$ cat src/rtl/if_pc_predict.sv
// IF-stage PC generator with a direct-mapped BTB and a 2-bit saturating-counter BHT.
// Latency: the lookup is combinational from pc_o. The next PC and table training take effect on the next rising edge.
// Backpressure: stall_i holds the PC. Any interrupt, jump-register or mispredict redirect overrides it.
module if_pc_predict #(
  parameter int          IDX_W      = 4,
  parameter logic [15:0] RESET_PC   = 16'h0000,
  parameter logic [15:0] INT_VECTOR = 16'h0005
) (
  input  logic        CLK,
  input  logic        RST,
  input  logic        stall_i,
  input  logic        isintzero_i,
  input  logic        jr_i,
  input  logic [15:0] jr_target_i,
  input  logic        prewrong_i,
  input  logic        precorrc_i,
  input  logic [15:0] br_pc_i,
  input  logic        br_taken_i,
  input  logic [15:0] br_target_i,
  output logic [15:0] pc_o,
  output logic [15:0] pc_plus1_o,
  output logic        prediction_o,
  output logic [15:0] pred_target_o
);
  localparam int DEPTH = 1 << IDX_W;
  localparam int TAG_W = 16 - IDX_W;

  logic [15:0]      pc_q;
  logic [DEPTH-1:0] vld_q;
  logic [TAG_W-1:0] tag_q [DEPTH];
  logic [15:0]      tgt_q [DEPTH];
  logic [1:0]       ctr_q [DEPTH];

  logic [IDX_W-1:0] rd_idx;
  logic [IDX_W-1:0] wr_idx;
  logic             rd_hit;
  logic             wr_hit;
  logic             train;
  logic [1:0]       ctr_upd;
  logic [15:0]      pc_next;

  // Lookup for the current fetch PC. The tables are read before any same-edge training.
  assign rd_idx        = pc_q[IDX_W-1:0];
  assign rd_hit        = vld_q[rd_idx] && (tag_q[rd_idx] == pc_q[15:IDX_W]);
  assign pc_o          = pc_q;
  assign pc_plus1_o    = pc_q + 16'd1;
  assign prediction_o  = rd_hit && ctr_q[rd_idx][1];
  assign pred_target_o = prediction_o ? tgt_q[rd_idx] : pc_plus1_o;

  // Training port. It is addressed by the resolving branch and suppressed when an interrupt is taken.
  // If prewrong and precorrc are asserted together, the update is the same as for prewrong.
  assign wr_idx = br_pc_i[IDX_W-1:0];
  assign wr_hit = vld_q[wr_idx] && (tag_q[wr_idx] == br_pc_i[15:IDX_W]);
  assign train  = (prewrong_i || precorrc_i) && !isintzero_i;

  // Next-PC select: interrupt > jump-register > mispredict > stall > predicted path.
  always_comb begin
    pc_next = pred_target_o;
    if (isintzero_i)     pc_next = INT_VECTOR;
    else if (jr_i)       pc_next = jr_target_i;
    else if (prewrong_i) pc_next = br_taken_i ? br_target_i : (br_pc_i + 16'd1);
    else if (stall_i)    pc_next = pc_q;
  end

  // Counter update. A miss allocates a weak state in the resolved direction; a hit saturates at 00 and 11.
  always_comb begin
    ctr_upd = ctr_q[wr_idx];
    if (!wr_hit) begin
      ctr_upd = br_taken_i ? 2'b10 : 2'b01;
    end else if (br_taken_i) begin
      if (ctr_q[wr_idx] != 2'b11) ctr_upd = ctr_q[wr_idx] + 2'd1;
    end else begin
      if (ctr_q[wr_idx] != 2'b00) ctr_upd = ctr_q[wr_idx] - 2'd1;
    end
  end

  // Fetch PC register.
  always_ff @(posedge CLK or negedge RST) begin
    if (!RST) pc_q <= RESET_PC;
    else      pc_q <= pc_next;
  end

  // BTB/BHT storage. A miss replaces the whole entry. A hit keeps the old target on not-taken.
  always_ff @(posedge CLK or negedge RST) begin
    if (!RST) begin
      vld_q <= '0;
      for (int i = 0; i < DEPTH; i++) begin
        tag_q[i] <= '0;
        tgt_q[i] <= '0;
        ctr_q[i] <= 2'b01;
      end
    end else if (train) begin
      vld_q[wr_idx] <= 1'b1;
      tag_q[wr_idx] <= br_pc_i[15:IDX_W];
      ctr_q[wr_idx] <= ctr_upd;
      if (br_taken_i || !wr_hit) tgt_q[wr_idx] <= br_target_i;
    end
  end

endmodule

$ cat config.mk
export PLATFORM = ihp-sg13g2
export DESIGN_NAME = if_pc_predict
export DESIGN_NICKNAME = d
export VERILOG_FILES = /design/src/rtl/if_pc_predict.sv
export SDC_FILE = /design/constraint.sdc
export NUM_CORES = 1
export LEC_CHECK = 0
export ABC_CLOCK_PERIOD_IN_PS = 3880
export CORE_UTILIZATION = 35
export DETAILED_ROUTE_END_ITERATION = 8
export DONT_BUFFER_PORTS = 1
export PLACE_DENSITY = 0.5
export SETUP_SLACK_MARGIN = 0.1
export SLEW_MARGIN = 20
export SYNTH_ARGS = -nofsm -noshare
export SYNTH_HDL_FRONTEND = slang
export SYNTH_SLANG_ARGS = --single-unit
$ cat constraint.sdc
create_clock -name CLK -period 3.88 [get_ports CLK]
set_input_delay 0.582 -clock CLK [delete_from_list [all_inputs] [get_ports CLK]]
set_output_delay 0.582 -clock CLK [all_outputs]
set_load 0.1 [all_outputs]
* Yosys cells after proc, flatten, opt, wreduce, memory -nomap -nowiden *
Cells that the tools add are included.

storage, ports and cells
  input bits = 56
  output and inout bits = 49
  logic and storage cells = 120
  register bits after elaboration = 512

operators by class
  bitwise operators = 3
  reduce and logical (&&, ||, !) cells = 12
  muxes and demuxes = 41
  order comparisons = 6
  equal/unequal tests = 4
  add/sub/neg operators = 4

operator list
  cell                                                                number
  bitwise mux 256 bit                                                 1
  bitwise mux 192 bit                                                 1
  two-way mux 16 bit                                                  9
  binary-select mux 12 bit (select 4 bit)                             2
  binary-select mux 16 bit (select 4 bit)                             1
  demux 16 bit (select 4 bit)                                         1
  two-way mux 12 bit                                                  5
  demux 12 bit (select 4 bit)                                         1
  adder 16 x 1 -> 16 bit (second input constant)                      2
  bitwise mux 32 bit                                                  1
  equality test 12 bit                                                2
  two-way mux 2 bit                                                   10
  binary-select mux 2 bit (select 4 bit)                              2
  bitwise OR 16 bit                                                   1
  greater-or-equal comparator 5 bit (second input constant)           2
  < comparator 4 x 5 -> 1 bit (second input constant)                 2
  NOT 4 -> 5 bit                                                      2
  binary-select mux 1 bit (select 4 bit)                              2
  demux 2 bit (select 4 bit)                                          1
  logical AND 1 bit                                                   6
  < comparator 5 x 1 -> 1 bit (second input constant)                 1
  demux 1 bit (select 4 bit)                                          1
  greater-or-equal comparator 4 x 1 -> 1 bit (second input constant)  1
  inequality test 4 x 1 -> 1 bit (second input constant)              1
  other kinds (8)                                                     12

* Longest topological paths before layout *
Gate-level depths: netlist (run 1).

  word-level depth = 12
  depth in mapped cells = 15
  gate-level depth less buffers = 8

* Least setup slack after synthesis (run 1) *
No wires, ideal clock.

  path type = register to output
  start point = register pc_q[1], in the netlist pc_o[1]
  end point = output port pred_target_o[14]
  data required time = 3.298 ns
  slack = 0.598 ns
  data arrival time = 2.700 ns
  stages on the path, launching flop included = 13
  path buffers = 5
  cell sequence = dfrbpq_1 > buf_8 > buf_16 > buf_8 > nand2_2 > nor3_2 > and4_1 > buf_2 > and4_1 > buf_2 > nand2_1 > xnor2_1 > mux2_2

on the way
  elaborated cells on any way between the ends = 17
  those cells by class = add/sub (1); eq/ne (1); mux (12); bitwise (1); reduce/logical (2)

RTL lines
  element                 RTL line  source
  from (decl)             28        logic [15:0] pc_q;
  from (signal assigned)  80        else pc_q <= pc_next;
  adder 16 x 1 -> 16 bit  46        assign pc_plus1_o = pc_q + 16'd1;
  via pc_plus1_o[14]      21        output logic [15:0] pc_plus1_o,
  two-way mux 16 bit      48        assign pred_target_o = prediction_o ? tgt_q[rd_idx] : pc_plus1_o;
  to (decl)               23        output logic [15:0] pred_target_o

The timed path passes the listed nets, and every way through them passes these cells. The select of a mux whose other input is x is not followed.

* Worst setup path after layout (run 1) *
  start point = register pc_q[0], in the netlist pc_o[0]
  end point = output port pred_target_o[4]

on the way
  word-level cells in the longest chain between the ends = 8
  elaborated cells on any way between the ends = 17
  those cells by class = add/sub (1); eq/ne (1); mux (12); bitwise (1); reduce/logical (2)

ends and longest elaborated chain
  element                                                RTL line    source
  NOT 4 -> 5 bit (implied by the code)                   44, 47, 48
  binary-select mux 12 bit (select 4 bit)                44          assign rd_hit = vld_q[rd_idx] && (tag_q[rd_idx] == pc_q[15:IDX_W]);
  two-way mux 12 bit (implied by the code) (2 in a row)  44
  equality test 12 bit                                   44
  logical AND 1 bit                                      44
  logical AND 1 bit                                      47          assign prediction_o = rd_hit && ctr_q[rd_idx][1];
  two-way mux 16 bit (*)                                 48

Every way passes the cells marked *; elsewhere a longest branch is shown, timed or not. The select of a mux whose other input is x is not followed.

==> implementation parameters, run 1 <==
Parameter                              Value

Global route
  Number of global-route vias before repair ... 18674
  Grt ovf ... 0
  GRT Total Usage ... 8.78%
  Initial antenna violation count ... 0
  First-pass GRT wire length ... 168 mm
  Maximum number of pins on one net before global-route repair ... 513

Power and ir drop
  Static leakage ... 6110 nW
  Net switching power ... 3.37 mW
  Switching portion of total power ... 20.3%
  Combinational share of power ... 16.1%
  Sequential share of power ... 55.7%
  Clock share of power ... 28.1%
  Power density cells ... 313 mW/mm^2
  Maximum vdd ir drop ... 5.33 mV
  Internal power ... 13.2 mW

Critical path
  Crit path kind ... reg -> out
  Largest driver fanout on the critical path ... 8
  Worst path cell trace ... buf_2 -> buf_1 -> buf_1 -> buf_1 -> mux4_1 -> mux4_1 -> mux2_1 -> buf_8
  Critical path data arrival time ... 2.92 ns
  Max stage delay on crit path ... 0.52 ns
  Critical Path Start Type ... register
  Required time of the critical path ... 3.30 ns
  CP max stage cell ... sg13g2_buf_1
  Most used cell, CP ... sg13g2_buf_1
  Kind of end point of the critical path ... output pin

Status
  Violations in the final reports ... fanout limit
  Status ... complete, but fails checks

Timing
  Hold slack ... 0.298 ns
  Fmax ... 0.285 GHz
  Setup TNS Final ... 0 ns
  Setup repair after global routing missed its margin ... false
  Max-slew violation count ... 0
  Final setup violating endpoints ... 0
  Max-fanout violation count ... 2
  Worst Tran Pin Value ... 1.50 ns
  Number of endpoints with negative hold slack in the final report ... 0
  Worst clock skew on the final layout ... 0.0397 ns
  Minimum period implied by the final worst setup slack ... 3.50 ns
  Post-route fraction of the period consumed by the critical path ... 90.3%
  Max transition margin ... 40.0%

Clock tree
  Count of H-tree levels built during CTS ... 4
  Clock tree root buffer cell ... sg13g2_buf_16
  Hold-fix buffers at CTS ... 0
  Total CTS buffers ... 81
  Number of buffers between clock root and the deepest sink ... 3
  Clock sink count ... 512
  Post-CTS clock slew at the launch and capture registers of the worst setup and hold paths ... 0.03 ns
  Clock tree from TritonCTS ... built
  Clock latency reported for the late side of the worst-skew pair ... 0.36 ns
  Post-cts resize count ... 0
  Post-CTS setup buffer count ... 0

Drt
  Routed length per placed instance ... 55.7 um
  Antenna-violating nets left ... 0
  Vias after detailed routing ... 17424
  Initial drt markers ... 1011
  Avg Vias per Cell ... 8.12
  Total wirelength of the detailed-routed design ... 120 mm
  First-pass iteration count of the detailed router ... 5
  Total DRC errors in the routed layout ... 0

Logic synthesis
  Unique cell type count in the Yosys netlist ... 37
  Register bit total from synthesis ... 512
  Number of warning messages in the yosys log ... 1
  Gate Count Post-Synth ... 2120
  Post-synth net total ... 2176
  Combined area of all synthesized cells ... 0.0511 sq mm
  Mean instance size in the synthesized netlist ... 24.1 sq um
  Most used flip-flop cell after synthesis ... sg13g2_dfrbpq_1
  Part of the Yosys area used for sequential elements ... 49.1%

Floorplan
  Starting Density ... 35.4%
  Die Wd ... 417 um
  Area of the die ... 0.174 sq mm
  Overall die height ... 417 um
  Number of well taps ... 0
  Core ar. ... 0.144 sq mm
  Row Count ... 100
  IO Count ... 105

Layout
  Synthesis-to-layout area growth ... 3.76%
  Multi-input logic area ... 0.0222 sq mm
  Post-Layout Cell Count ... 2145
  Fraction of final layout cells sized beyond drive strength 1 ... 6.43%
  Nets@finish ... 2203
  FILL cells ... 8482
  Leading cell types in the layout, fill and taps excluded ... 512 x sg13g2_dfrbpq_1, 506 x sg13g2_mux2_1, 183 x sg13g2_mux4_1
  Area taken by flip-flops and latches ... 0.0251 sq mm
  Most common cell after layout, fill and taps aside ... sg13g2_dfrbpq_1
  ANT cells ... 0

Run
  # Max-Cap Violations ... 0

Place
  Count of buffers from port buffering ... 0
  Placed Cells incl. Taps ... 2063
  Detailed-placement wirelength estimate ... 85.0 mm
  Final RePlAce weighted congestion ... 0.504

Worst hold path
  Class of the tightest hold or removal check ... reg -> reg
final timing paths:
kind	slack [ns]	from	cells past startpoint	endpoint
hold reg to reg	0.30	tag_q[119]	2	tag_q[119]
min in group asynchronous	0.37	RST	0	tgt_q[234]
setup / recovery	0.38	pc_o[0]	8	pred_target_o[4]
setup reg to reg	0.84	pc_o[1]	11	pc_o[0]
max in group asynchronous	2.02	RST	1	tag_q[11]
hold / removal	0.30	tag_q[119]	2	tag_q[119]
power groups by stage:
| stage | combinational, mW | clock, mW | sequential [mW] |
|---|---|---|---|
| floorplan | 2.22 | 0 | 9.09 |
| global placement | 2.62 | 0 | 9.31 |
| detailed placement | 2.64 | 0 | 9.31 |
| CTS | 2.64 | 4.69 | 9.28 |
| global route | 2.86 | 4.88 | 9.37 |
| finish | 2.68 | 4.67 | 9.26 |
cells by family (layout without fill, tap and decap cells):
group                     after synthesis  in the layout  share of synthesized area (%)
muxes                                 695            695                           31.8
xor gates and xnor gates               48             48                           1.36
DFF                                   512            512                           49.1
AOI/OAI and AO/OA                     235            235                           4.75
and+or+nand+nor                       315            315                           5.41
buffers and inverters                 315            340                           7.57
cells in the mapped netlist (5+ instances only):
cell | n | area share, %
sg13g2_mux4_1 | 183 | 14
sg13g2_a21o_1 | 35 | 0.87
sg13g2_nand2b_1 | 26 | 0.46
sg13g2_nand4_1 | 5 | 0.11
sg13g2_xnor2_1 | 33 | 0.94
sg13g2_buf_8 | 57 | 2.6
sg13g2_nor3_1 | 26 | 0.46
sg13g2_nand3_1 | 14 | 0.25
sg13g2_a221oi_1 | 9 | 0.26
sg13g2_nand2_1 | 98 | 1.4
sg13g2_buf_1 | 140 | 2.0
sg13g2_nor2b_1 | 14 | 0.25
sg13g2_buf_16 | 15 | 1.3
sg13g2_or2_1 | 11 | 0.20
sg13g2_xor2_1 | 15 | 0.43
sg13g2_buf_2 | 26 | 0.46
sg13g2_and4_1 | 11 | 0.31
sg13g2_a21oi_1 | 70 | 1.2
sg13g2_inv_1 | 57 | 0.61
sg13g2_nor2_1 | 53 | 0.75
sg13g2_and2_1 | 25 | 0.44
sg13g2_a22oi_1 | 35 | 0.74
sg13g2_and3_1 | 11 | 0.27
sg13g2_buf_4 | 19 | 0.54
sg13g2_mux2_1 | 506 | 18
sg13g2_mux2_2 | 6 | 0.23
sg13g2_o21ai_1 | 75 | 1.3
sg13g2_a21oi_2 | 11 | 0.31
sg13g2_dfrbpq_1 | 512 | 49
sg13g2_nor4_1 | 13 | 0.28
sequential cells by signal, summed over array words and instances, names as in the netlist:
signal and count:
pc_o 16, tag_q 192, ctr_q 32, tgt_q 256, vld_q 16
worst max-delay path: cells and delay by family (launching register included):
kind | cells | cell delay, ns
mux | 3 | 0.74
flops | 1 | 0.29
buf+inv | 5 | 1.55
metrics by stage:
step                cell area, sq um  power [mW]  utilization (%)  setup slack (ns)
finish                         53000        16.6             36.8             0.376
global route                   53000        17.1             36.8             0.137
CTS                            53000        16.6             36.7             0.210
detailed placement             49300        11.9             34.2             0.523
global placement               49300        11.9             34.2             0.583
floorplan                      51100        11.3                -             0.598
metal layers:
layer	vias to the layer above	wire (um)	share of wire [%]	GRT usage [%]
Metal5	-	177	0.15	0.0137
Metal4	16	2600	2.2	0.101
Metal3	357	60100	50	16.1
Metal1	8329	-	-	-
Metal2	8722	56600	47	19.1
cell type report:
class	count	area share [%]
timing repair buffer	201	3.39
sequential	512	47.3
multi-input combinational	1293	41.8
inverter	58	0.599
clock buffer	81	6.93
Power figures use the tool's default switching activity.
==> inputs of run 2 (changes only) <==
Settings changed: CORE_ASPECT_RATIO set to 0.7.
==> implementation parameters, run 2 (synthesized netlist as in run 1, its figures left out) <==
Parameter                              Value

Status
  Status ... complete, but fails checks
  Violations in the final reports ... fanout limit

Critical path
  Largest driver fanout on the critical path ... 8 (unchanged)
  Worst path cell trace ... buf_2 -> buf_1 -> nor2_1 -> mux2_1 -> nor4_1 -> and4_1 -> and4_1 -> buf_1 -> mux2_1
  Worst setup slack for register-to-register paths ... 0.89 ns (+0.05 ns)
  Crit. Startpoint ... pc_o[2]
  Crit path kind ... reg -> out
  Kind of end point of the critical path ... output pin
  Reg-to-reg startpoint ... tag_q[80]
  CP max stage cell ... sg13g2_mux2_1
  Max stage delay on crit path ... 0.46 ns (-0.06 ns)
  Required time of the critical path ... 3.30 ns (about the same)
  Critical Path Start Type ... register
  Critical path data arrival time ... 2.97 ns (+0.05 ns)

Timing
  Setup repair after global routing missed its margin ... false
  Fmax ... 0.282 GHz (-1.3%)
  Post-route fraction of the period consumed by the critical path ... 91.5% (+1.2 points)
  Smallest setup slack after layout ... 0.329 ns (-0.0472 ns)
  Max-slew violation count ... 0 (unchanged)
  Hold slack ... 0.297 ns (-0.00132 ns)
  Max transition margin ... 50.0% (+10 points)
  Setup TNS Final ... 0 ns (unchanged)
  Minimum period implied by the final worst setup slack ... 3.55 ns (+0.0472 ns)
  Worst Tran Pin Value ... 1.25 ns (-0.250 ns)
  Worst clock skew on the final layout ... 0.0129 ns (-0.0268 ns)
  Number of endpoints with negative hold slack in the final report ... 0 (unchanged)
  Final setup violating endpoints ... 0 (unchanged)
  Max-fanout violation count ... 1 (-1)

Floorplan
  Area of the die ... 0.174 sq mm (+0.25%)
  Die Wd ... 492 um (+18%)
  Row Count ... 84 (-16%)
  Overall die height ... 355 um (-15%)
  Number of well taps ... 0 (unchanged)
  Starting Density ... 35.3% (-0.17 points)
  IO Count ... 105 (unchanged)
  Core ar. ... 0.145 sq mm (+0.48%)

Global route
  GRT Metal3 Usage ... 18.2% (+2.1 points)
  Layer with the highest usage after global routing ... Metal2
  Fraction of Metal4 tracks used by global routing ... 0.00238% (-0.098 points)
  Initial antenna violation count ... 0 (unchanged)
  Maximum number of pins on one net before global-route repair ... 73 (-86%)
  Metal2 track utilization from global routing ... 19.2% (+0.11 points)
  First-pass GRT wire length ... 179 mm (+6.7%)
  Grt ovf ... 0 (unchanged)
  GRT Total Usage ... 9.38% (+0.60 points)
  Number of global-route vias before repair ... 19306 (+3.4%)

Drt
  Initial drt markers ... 938 (-7.2%)
  Total DRC errors in the routed layout ... 0 (unchanged)
  Vias after detailed routing ... 17824 (+2.3%)
  Total wirelength of the detailed-routed design ... 128 mm (+7.2%)
  Antenna-violating nets left ... 0 (unchanged)
  First-pass iteration count of the detailed router ... 5 (unchanged)
  Routed length per placed instance ... 57.3 um (+2.9%)
  Avg Vias per Cell ... 7.97 (-1.9%)

Layout
  Largest Register ... tgt_q
  Area of all placed cells without fillers ... 0.0536 sq mm (+1.1%)
  Synthesis-to-layout area growth ... 4.93%
  Leading cell types in the layout, fill and taps excluded ... 512 x sg13g2_dfrbpq_1, 506 x sg13g2_mux2_1, 251 x sg13g2_buf_1
  Most common cell after layout, fill and taps aside ... sg13g2_dfrbpq_1
  Nets@finish ... 2294 (+4.1%)
  Post-Layout Cell Count ... 2236 (+4.2%)
  Flip-flop count of the largest register after layout ... 256 (unchanged)
  ANT cells ... 0 (unchanged)
  Fraction of final layout cells sized beyond drive strength 1 ... 6.48% (+0.051 points)
  Largest registers ranked by flip-flop count ... tgt_q (256), tag_q (192), ctr_q (32)
  Core utilization of the finished layout ... 37.0% (+0.24 points)

Place
  Placement-stage worst setup slack ... 0.117 ns (-0.407 ns)
  Detailed-placement wirelength estimate ... 95.8 mm (+13%)
  Count of buffers from port buffering ... 0 (unchanged)
  Instance area after placement ... 0.0500 sq mm (+1.3%)
  Final RePlAce weighted congestion ... 0.482 (-4.3%)
  Placed Cells incl. Taps ... 2155 (+4.5%)

Worst hold path
  Class of the tightest hold or removal check ... reg -> reg
  Hold Path Origin ... vld_q[7]

Run
  # Max-Cap Violations ... 0 (unchanged)

Clock tree
  Number of buffers between clock root and the deepest sink ... 3 (unchanged)
  Clock sink count ... 512 (unchanged)
  Clock tree root buffer cell ... sg13g2_buf_16
  Total CTS buffers ... 81 (unchanged)
  Clock latency reported for the late side of the worst-skew pair ... 0.33 ns (-0.03 ns)
  Post-CTS clock slew at the launch and capture registers of the worst setup and hold paths ... 0.03 ns (about the same)
  Clock tree from TritonCTS ... built
  Count of H-tree levels built during CTS ... 4 (unchanged)

Power and ir drop
  Total Power Consumption ... 16.7 mW (+0.56%)
  Power density cells ... 311 mW/mm^2 (-0.56%)
  Static leakage ... 6100 nW (-0.15%)
  Combinational share of power ... 16.7% (+0.6 points)
  Internal power ... 13.2 mW (about the same)
  Net switching power ... 3.47 mW (+2.9%)
  Switching portion of total power ... 20.8% (+0.47 points)
  Clock share of power ... 28.0% (about the same)
  Maximum vdd ir drop ... 10.2 mV (+92%)
  Sequential share of power ... 55.3% (-0.4 points)
run 2: cell count changes in the layout (fill, tap and decap cells not counted), sizes merged:
cell  delta
buf     +91
run 2: metal layers:
| metal | up-vias | wire (um) |
|---|---|---|
| Metal2 | 8943 | 57800 |
| Metal1 | 8531 | - |
| Metal4 | 10 | 1950 |
| Metal3 | 340 | 68300 |
| Metal5 | - | 174 |
run 2: path summary, 6_finish.rpt:
kind	end	cells after the start
worst max-delay path	pred_target_o[5]	9
worst min-delay path	vld_q[7]	1
worst max register to register	tgt_q[237]	9
worst min register to register	vld_q[7]	1
max in group asynchronous	tgt_q[255]	5
min in group asynchronous	tgt_q[2]	1
run 2: area by class of cell:
cell class,instances,area [sq um]
flip-flops and latches,512,25100
repair buffers,292,2400
clock buffers,81,3670
fillers,8614,91300
multi-input cells,1293,22200
inverters,58,318
run 2: critical path, delay by kind of cell (launching register included):
family                 cells  cell delay [ns]
AND/OR/NAND/NOR            4             0.76
multiplexers               2             0.67
buffers and inverters      3             0.80
flip-flops                 1             0.39
run 2: repair_timing:
action | CTS | global route
setup buffers | 0 | 0
endpoints found under the setup margin | 5 | 11
endpoints found under the hold margin | 0 | 0
hold buffers | 0 | 0
resized for setup | 1 | 6
run 2: power by group through the flow:
stage	sequential [mW]	combinational [mW]	clock, mW
floorplan	9.09	2.22	0
global route	9.33	2.97	4.88
finish	9.24	2.79	4.68
CTS	9.23	2.78	4.69
global placement	9.25	2.76	0
detailed placement	9.27	2.76	0
==> inputs of run 3 (changes only) <==
Settings changed: REMOVE_ABC_BUFFERS set to 1.
==> implementation parameters, run 3 (synthesized netlist as in run 1, its figures left out) <==
Parameter                              Value

Layout
  Flip-flop count of the largest register after layout ... 256 (unchanged)
  Post-Layout Cell Count ... 2238 (+0.089%)
  ANT cells ... 0 (unchanged)
  Largest Register ... tgt_q
  Nets@finish ... 2296 (+0.087%)
  Leading cell types in the layout, fill and taps excluded ... 511 x sg13g2_dfrbpq_1, 506 x sg13g2_mux2_1, 249 x sg13g2_buf_1
  Multi-input logic area ... 0.0222 sq mm (about the same)
  Fraction of final layout cells sized beyond drive strength 1 ... 6.75% (+0.26 points)
  Area taken by flip-flops and latches ... 0.0251 sq mm (about the same)
  FILL cells ... 8564 (-0.58%)
  Largest registers ranked by flip-flop count ... tgt_q (256), tag_q (192), ctr_q (32)
  Most common cell after layout, fill and taps aside ... sg13g2_dfrbpq_1
  Synthesis-to-layout area growth ... 5.18%

Floorplan
  Area of the die ... 0.174 sq mm (unchanged)
  Number of well taps ... 0 (unchanged)
  Die Wd ... 492 um (unchanged)
  Starting Density ... 35.3% (unchanged)
  IO Count ... 105 (unchanged)
  Core ar. ... 0.145 sq mm (unchanged)
  Overall die height ... 355 um (unchanged)
  Row Count ... 84 (unchanged)

Drt
  Antenna-violating nets left ... 0 (unchanged)
  Total wirelength of the detailed-routed design ... 128 mm (-0.51%)
  Initial drt markers ... 1011 (+7.8%)
  First-pass iteration count of the detailed router ... 4 (-1)
  Total DRC errors in the routed layout ... 0 (unchanged)
  Avg Vias per Cell ... 7.95 (-0.25%)
  Vias after detailed routing ... 17796 (-0.16%)
  Routed length per placed instance ... 57.0 um (-0.60%)

Power and ir drop
  Power density cells ... 311 mW/mm^2 (-0.12%)
  Maximum vdd ir drop ... 3.03 mV (-70%)
  Static leakage ... 6100 nW (about the same)
  Total Power Consumption ... 16.7 mW (+0.13%)

Clock tree
  Hold-fix buffers at CTS ... 0 (unchanged)
  Clock tree from TritonCTS ... built
  Total CTS buffers ... 81 (unchanged)
  Clock tree root buffer cell ... sg13g2_buf_16
  Clock sink count ... 512 (unchanged)
  Count of H-tree levels built during CTS ... 4 (unchanged)
  Post-CTS clock slew at the launch and capture registers of the worst setup and hold paths ... 0.03 ns (about the same)
  Number of buffers between clock root and the deepest sink ... 3 (unchanged)
  Post-CTS setup buffer count ... 0 (unchanged)
  Clock latency reported for the late side of the worst-skew pair ... 0.35 ns (+0.02 ns)

Timing
  Smallest setup slack after layout ... 0.277 ns (-0.0516 ns)
  Setup repair after global routing missed its margin ... false
  Fmax ... 0.278 GHz (-1.4%)
  Worst Tran Pin Value ... 0.943 ns (-0.310 ns)
  Max transition margin ... 62.4% (+12 points)
  Minimum period implied by the final worst setup slack ... 3.60 ns (+0.0516 ns)
  Worst clock skew on the final layout ... 0.0300 ns (+0.0171 ns)
  Max-slew violation count ... 0 (unchanged)
  Final setup violating endpoints ... 0 (unchanged)
  Max-fanout violation count ... 1 (unchanged)
  Post-route fraction of the period consumed by the critical path ... 92.9% (+1.3 points)
  Number of endpoints with negative hold slack in the final report ... 0 (unchanged)

Status
  Violations in the final reports ... fanout limit
  Status ... complete, but fails checks

Critical path
  Crit path kind ... reg -> out
  Required time of the critical path ... 3.30 ns (about the same)
  Critical path data arrival time ... 3.02 ns (+0.05 ns)
  Largest driver fanout on the critical path ... 8 (unchanged)
  Kind of end point of the critical path ... output pin
  Critical Path Start Type ... register

Place
  Placed Cells incl. Taps ... 2157 (+0.093%)
  Final RePlAce weighted congestion ... 0.481 (-0.19%)
  Placement-stage worst setup slack ... 0.440 ns (+0.323 ns)
  Detailed-placement wirelength estimate ... 96.0 mm (+0.20%)
  Count of buffers from port buffering ... 0 (unchanged)

Global route
  GRT Total Usage ... 9.30% (-0.073 points)
  Maximum number of pins on one net before global-route repair ... 73 (unchanged)
  Grt ovf ... 0 (unchanged)
  Initial antenna violation count ... 1 (+1)
  Number of global-route vias before repair ... 19271 (-0.18%)
  First-pass GRT wire length ... 178 mm (-0.90%)

Worst hold path
  Class of the tightest hold or removal check ... reg -> reg

Run
  # Max-Cap Violations ... 0 (unchanged)
run 3: cell types whose count changed in the layout (fill, tap and decap cells not counted), sizes merged:
cell | before | now
buf | 373 | 375
run 3: metal layers:
layer	up-vias	track usage, %	wire length, um	part of all wire, %
Metal1	8544	-	-	-
Metal2	8948	19.3	57700	45
Metal3	297	17.9	67700	53
Metal4	7	0.0404	2060	1.6
Metal5	-	0	41	0.032
run 3: what timing repair did:
action | 4_1_cts | 5_1_grt
gates resized for setup | 1 | 2
endpoints found under the setup margin | 1 | 16
pin swaps | 0 | 0
run 3: cell type report:
type	count	area share, %
sequential	512	46.7
clock buffer	81	6.83
multi-input combinational	1293	41.2
timing repair buffer	294	4.69
inverter	58	0.591
run 3: final timing paths:
kind / from / to / slack, ns / depth (start not counted)
min in group asynchronous: RST / tgt_q[8] / 0.60 / 2
min: vld_q[14] / vld_q[14] / 0.30 / 1
max reg2reg: pc_o[0] / pc_o[1] / 0.95 / 8
min reg2reg: vld_q[14] / vld_q[14] / 0.30 / 1
max in group asynchronous: RST / vld_q[5] / 2.26 / 6
max: pc_o[0] / pred_target_o[15] / 0.28 / 10
run 3: stage by stage:
step           TNS [ns]  utilization [%]  area, sq um  hold slack (ns)
5_1_grt               0             37.1        53800            0.246
6_report              0             37.1        53800            0.297
3_5_place_dp          0             34.6        50100            0.291
2_1_floorplan   -121.83                -        47600            0.271
3_3_place_gp          0             34.6        50100            0.286
4_1_cts               0             37.1        53800            0.298
run 3: critical path: stages, from the launching register on:
cell             delay, ns
sg13g2_dfrbpq_1       0.30
sg13g2_buf_1          0.44
sg13g2_mux4_1         0.36
sg13g2_mux4_1         0.27
sg13g2_xnor2_1        0.20
sg13g2_and4_1         0.19
sg13g2_and4_2         0.33
sg13g2_buf_1          0.21
sg13g2_mux2_1         0.21
sg13g2_inv_1          0.06
sg13g2_buf_8          0.11
run 3: where the power goes:
group / internal [mW] / total, mW / switching [mW]
Combinational: 1.53 / 2.79 / 1.26
Sequential: 8.68 / 9.25 / 0.565
Clock: 3.03 / 4.70 / 1.66
Total: 13.2 / 16.7 / 3.48
